## src/rtl/serial_adder_ctrl.sv

```systemverilog
// ============================================================================
// Module   : serial_adder_ctrl (with half_adder leaf cell)
// Brief    : Bit-serial adder; one shared full-adder cell, LSB first.
// Revision : 1.0
// ============================================================================
`default_nettype none

module half_adder (
    input  logic a,
    input  logic b,
    output logic s,
    output logic c
);
    assign s = a ^ b;
    assign c = a & b;
endmodule

module serial_adder_ctrl #(
    parameter int WIDTH = 8
) (
    input  logic             clk,
    input  logic             rst,
    input  logic             start,
    input  logic [WIDTH-1:0] a,
    input  logic [WIDTH-1:0] b,
    output logic             busy,
    output logic             done,
    output logic [WIDTH-1:0] sum,
    output logic             carry_out
);
    localparam int CW = $clog2(WIDTH + 1);
    localparam logic [CW-1:0] LAST = CW'(WIDTH - 1);

    typedef enum logic [1:0] {
        IDLE = 2'd0,
        RUN  = 2'd1,
        DONE = 2'd2
    } state_t;

    state_t           state, state_next;
    logic [WIDTH-1:0] opa, opb, res, res_next;
    logic [CW-1:0]    cnt;
    logic             carry_q;
    logic             s0, c0, s, c1, carry_d;

    half_adder ha0 (.a(opa[0]), .b(opb[0]),   .s(s0), .c(c0));
    half_adder ha1 (.a(s0),     .b(carry_q), .s(s),  .c(c1));
    assign carry_d = c0 | c1;

    // A one-bit result register has no upper bits to shift down.
    generate
        if (WIDTH == 1) begin : g_res_w1
            assign res_next = s;
        end else begin : g_res_wn
            assign res_next = {s, res[WIDTH-1:1]};
        end
    endgenerate

    always_ff @(posedge clk) begin
        if (rst) state <= IDLE;
        else     state <= state_next;
    end

    always_comb begin
        state_next = state;
        case (state)
            IDLE:    if (start) state_next = RUN;
            RUN:     if (cnt == LAST) state_next = DONE;
            DONE:    state_next = IDLE;
            default: state_next = IDLE;
        endcase
    end

    always_ff @(posedge clk) begin
        if (rst) begin
            opa       <= '0;
            opb       <= '0;
            res       <= '0;
            cnt       <= '0;
            carry_q   <= 1'b0;
            sum       <= '0;
            carry_out <= 1'b0;
        end else if (state == IDLE) begin
            if (start) begin
                opa     <= a;
                opb     <= b;
                carry_q <= 1'b0;
                cnt     <= '0;
            end
        end else if (state == RUN) begin
            res     <= res_next;
            opa     <= opa >> 1;
            opb     <= opb >> 1;
            carry_q <= carry_d;
            cnt     <= cnt + 1'b1;
            if (cnt == LAST) begin
                sum       <= res_next;
                carry_out <= carry_d;
            end
        end
    end

    assign busy = (state == RUN);
    assign done = (state == DONE);
endmodule

`default_nettype wire

```

## config.mk

```make
export PLATFORM = ihp-sg13g2
export DESIGN_NAME = serial_adder_ctrl
export DESIGN_NICKNAME = d
export VERILOG_FILES = /design/src/rtl/serial_adder_ctrl.sv
export SDC_FILE = /design/constraint.sdc
export NUM_CORES = 1
export LEC_CHECK = 0
export ABC_AREA = 0
export BUFFER_PORTS_ARGS = -buffer_cell sg13g2_buf_2
export CORE_MARGIN = 25
export CORE_UTILIZATION = 35
export CTS_CLUSTER_DIAMETER = 80
export DETAILED_ROUTE_END_ITERATION = 6
export RECOVER_POWER = 50
export REMOVE_ABC_BUFFERS = 1
export SYNTH_ARGS = -nofsm -noshare
export SYNTH_HDL_FRONTEND = slang
export SYNTH_SLANG_ARGS = --single-unit
```

## constraint.sdc

```tcl
create_clock -name clk -period 2.7 [get_ports clk]
set_clock_uncertainty 0.1 [all_clocks]
set_input_delay 0.405 -clock clk [delete_from_list [all_inputs] [get_ports clk]]
set_output_delay 0.405 -clock clk [all_outputs]
set_load 0.02 [all_outputs]
```

### Word-level counts from Yosys, hierarchy flattened

Index checks and enable logic that the tools add are counted.

* flip-flop bits (word level): 40
* input bits: 19

* add/subtract/negate cells: 1
* equal/unequal tests: 5
* multiplexer cells: 15
* bitwise operators: 6
* reduce and logical (&&, ||, !) cells: 6

Operator list (count)
* 8-bit 2-to-1 mux: 6
* 4-bit 2-to-1 mux: 3
* 2-bit AND reduction: 3
* 4-bit by 1-bit adder with 4-bit output, second input constant: 1
* 4-bit by 3-bit equality test with 1-bit output, second input constant: 1
* 2-bit 2-to-1 mux: 2
* 2-bit one-hot mux with 2 select lines: 1
* 1-bit 2-to-1 mux: 3
* 3-bit AND reduction: 1
* 1-bit AND: 2
* 2-bit by 1-bit equality test with 1-bit output, second input constant: 1
* 2-bit equality test, second input constant: 1
* 2-bit logical NOT: 1
* 2-bit by 1-bit != test with 1-bit output, second input constant: 1
* 2-bit != test, second input constant: 1
* 2-bit nonzero test: 1
* 1-bit XOR: 2
* 1-bit inverter: 1
* 1-bit bitwise OR: 1

### Depth between registers and ports, before layout

* depth in word-level cells: 5
* gate-level depth with buffers: 6

### By module

A second synthesis with hierarchy kept.

* cell total of the unflattened synthesis: 195
* area total of the unflattened synthesis: 3401.8 um^2

Modules (own cells, without submodules)
* serial_adder_ctrl: times used 1, cells each 191, area each 3354.7 um^2, seq. area each 1910.6 um^2
* half_adder: times used 2, cells each 2, area each 23.6 um^2, seq. area each 0.0 um^2

### Least setup slack after synthesis

OpenSTA, ideal clock, no wires.

* path type: input to register
* from: input port start
* to: register carry_q
* library setup time: 0.122 ns
* arrival time: 0.861 ns
* setup slack: 1.617 ns
* stages: 6
* cells stage by stage: inv_1 > a21o_1 > buf_1 > buf_2 > a22oi_1 > nor2_1

* longest elaborated chain between the ends: 2

Ends and longest elaborated chain
* from (decl): line 23 `input logic start,`
* 2-bit != test (no line)
* 2-bit AND reduction (no line)
* to (signal assigned): line 94 `carry_q <= carry_d;`
* to (decl): line 43 `logic carry_q;`

No other way between the ends.
A chain may end at the register's enable or synchronous reset.

### Worst setup path in the final report

* from: register state[1]
* to: output port busy

* longest elaborated chain between the ends: 1

Ends and longest elaborated chain
* from (decl): line 40 `state_t state, state_next;`
* from (signal assigned): line 61 `else state <= state_next;`
* 2-bit by 1-bit equality test with 1-bit output: line 103 `assign busy = (state == RUN);`
* to (decl): line 26 `output logic busy,`

No other way between the ends.

==> impl_metrics.json <==
{
  "outcome": "finished clean",
  "grt_util_all_layers_pct": 3.76,
  "postRouteAntennaNets": 0,
  "area_growth_pct": 18.0,
  "fin_crit_ns": 1.52,
  "metal4_usage_pct": 0,
  "wl_per_cell_um": 19.9,
  "power.switching_mw": 0.176,
  "total_leakage_power_nw": 336,
  "row_count": 25,
  "syn-cell-area_mm2": 0.00340,
  "drtIter0Drc": 63,
  "start_util_pct": 36.8,
  "first_pass_iters": 4,
  "antenna_found_initial": 0,
  "clock_latency_ns": 0.22,
  "cap_violations": 0,
  "cts_buffers": 9,
  "diodes": 0,
  "hold_slack_ns": 0.195,
  "finalSetupTns_ns": 0,
  "grt_max_degree": 9,
  "postCtsHoldBufs": 0,
  "pwr-share-clk_pct": 21.7,
  "clk_path_buf_depth": 2,
  "cp_top_family": "buffers and inverters",
  "routed_wl_mm": 5.48,
  "fin_crit_sh_pct": 56.1,
  "seqPwrFrac_pct": 71.5,
  "r2r_cells": 5,
  "dp_hpwl_mm": 4.27,
  "core_area_mm2": 0.00925,
  "reg2reg_slack_ns": 1.30,
  "reg2reg_to": "opb[2]$_SDFFE_PP0P_",
  "critPathLaunchType": "flop",
  "grt_pass1_wl_mm": 8.90,
  "ys_seq_area_share_pct": 56.2,
  "viasPerCell": 5.08,
  "cp.arrival_ns": 1.01,
  "drc_errors": 0,
  "grtUsagemetal3_pct": 5.23,
  "crit_chain": "nand2b_2 -> buf_1 -> inv_1 -> buf_2",
  "tightest_slew_ns": 0.394,
  "gp_congestion": 0.470,
  "cp-end-kind": "output port",
  "comb_power_share_pct": 6.8,
  "cpMaxStageDelayCell": "dfrbpq_1",
  "clkSlewWorstSetupHoldPaths_ns": 0.04,
  "slew_headroom_pct": 84.3,
  "critical_path.startpoint": "state[1]$_SDFFE_PP0P_",
  "p_per_area_mw_per_mm2": 284,
  "synth_seq_cells": 39,
  "taps": 0,
  "grt_overflow_total": 0,
  "intPower_mw": 0.966,
  "drv_fanout": 0,
  "worstHoldPathType": "flop to flop",
  "postSynthAreaPerCell_um2": 17.4,
  "cts_tree": "built",
  "post_cts_resized": 0,
  "busiest_layer": "Metal2",
  "finalHoldViolCount": 0,
  "p_sw_share_pct": 15.4,
  "setup-violations-final": 0,
  "ioPinCount": 30,
  "nets": 295,
  "dieArea_mm2": 0.0221,
  "max_freq_ghz": 0.660,
  "r2r-start": "state[0]$_SDFFE_PP0P_",
  "cts_setup_buffers": 0,
  "cp-endpoint": "busy",
  "finalMaxSlewViolations": 0,
  "num_vias": 1397,
  "critical_path.max_fanout": 8,
  "portBuffers": 29,
  "ir_worst_vdd_mv": 4.02,
  "postSynthCellCount": 195,
  "clkSinkCount": 39,
  "cts_root_buf": "buf_4",
  "h-tree-depth": 3,
  "die_w_um": 149,
  "drive_above_1_share_pct": 10.9,
  "layout_common_cells": "nor2_1, dfrbpq_1, tiehi",
  "synth.distinct_cells": 25,
  "rsz0062_at_grt": "false",
  "grt_util_metal2_pct": 10.4,
  "path_depth": 4,
  "worst-path-buf-inv": 3,
  "first_global_vias": 1462,
  "worstSetupPathType": "flop to output port",
  "max_stage_delay_ns": 0.23,
  "die_y_um": 149,
  "ys.warnings.count": 1,
  "crit_required_ns": 2.19
}
-- flip-flops by register name (all words and copies together), names as in the netlist --
register / count
carry_out: 1
carry_q: 1
cnt: 4
opb: 8
opa: 8
state: 2
res: 7
sum: 8
-- power by group through the flow --
stage | logic [mW] | clock network (mW) | registers [mW]
2_1_floorplan | 0.0509 | 0 | 0.823
3_3_place_gp | 0.0770 | 0 | 0.826
3_5_place_dp | 0.0777 | 0 | 0.826
4_1_cts | 0.0781 | 0.259 | 0.817
5_1_grt | 0.0892 | 0.285 | 0.817
6_report | 0.0778 | 0.248 | 0.816
-- metrics by stage --
step           cells  power, mW  area [µm²]  worst slack, ns  utilization [%]
2_1_floorplan    222      0.874        3550             1.55                -
3_3_place_gp     265      0.902        3920             1.33             42.3
3_5_place_dp     265      0.904        3920             1.29             42.3
4_1_cts          275       1.15        4050             1.20             43.8
5_1_grt          275       1.19        4020             1.08             43.4
6_report         275       1.14        4020             1.18             43.4
-- area by class of cell --
type / count / area (µm²)
Tie cell: 39 / 283
Sequential cell: 39 / 1910
Multi-Input combinational cell: 141 / 1320
Clock inverter: 1 / 5.44
Fill cell: 593 / 5240
Inverter: 3 / 16.3
Timing Repair Buffer: 43 / 348
Clock buffer: 9 / 131
-- synthesized netlist by cell type, drive strengths merged --
cell	number	area, µm²
dfrbpq	39	1910
xnor2	2	29.0
nand3	1	9.07
nand3b	1	12.7
tiehi	1	7.26
a21oi	19	172
nor3	18	178
a22oi	5	54.2
nor2b	1	9.07
or3	1	14.5
and2	2	18.1
o21ai	2	18.1
mux2	15	272
nand2b	1	14.5
nor2	39	287
buf	11	125
nand2	33	240
a21o	1	12.7
inv	3	18.1
-- worst register-to-register path, stage delays in order, from the launching register on --
cell	delay [ns]
dfrbpq_1	0.23
nor2_1	0.33
buf_1	0.30
mux2_1	0.22
nor2_1	0.06
nor3_1	0.05
-- kinds of logic (layout without fill, tap and decap cells) --
kind of cell	after synthesis	in the layout	synth area share, %
xor+xnor	2	2	0.853
flops	39	39	56.2
simple gates	97	97	23.0
other cells	1	39	0.213
compound gates	27	27	7.57
buf+inv	14	56	4.21
mux	15	15	8.00
-- worst min path at each step --
stage	start	depth (start not counted)	slack [ns]	endpoint
final	sum[5]$_SDFFE_PP0P_	2	0.20	sum[5]$_SDFFE_PP0P_
after global routing	rst	2	0.20	opa[7]$_SDFFE_PP0P_
after CTS	res[1]$_SDFFE_PP0P_	2	0.20	sum[0]$_SDFFE_PP0P_
after detailed placement	res[1]$_SDFFE_PP0P_	2	0.19	sum[0]$_SDFFE_PP0P_
after global placement	res[1]$_SDFFE_PP0P_	2	0.19	sum[0]$_SDFFE_PP0P_
after floorplan	res[1]$_SDFFE_PP0P_	2	0.17	sum[0]$_SDFFE_PP0P_
-- per-layer routing --
metal   wire length (µm)  vias up
Metal1                 -      805
Metal2              3220      582
Metal3              2230       10
Metal4                37        0
Metal5                 0        -
Note: power is estimated with default switching activity, not from simulation.
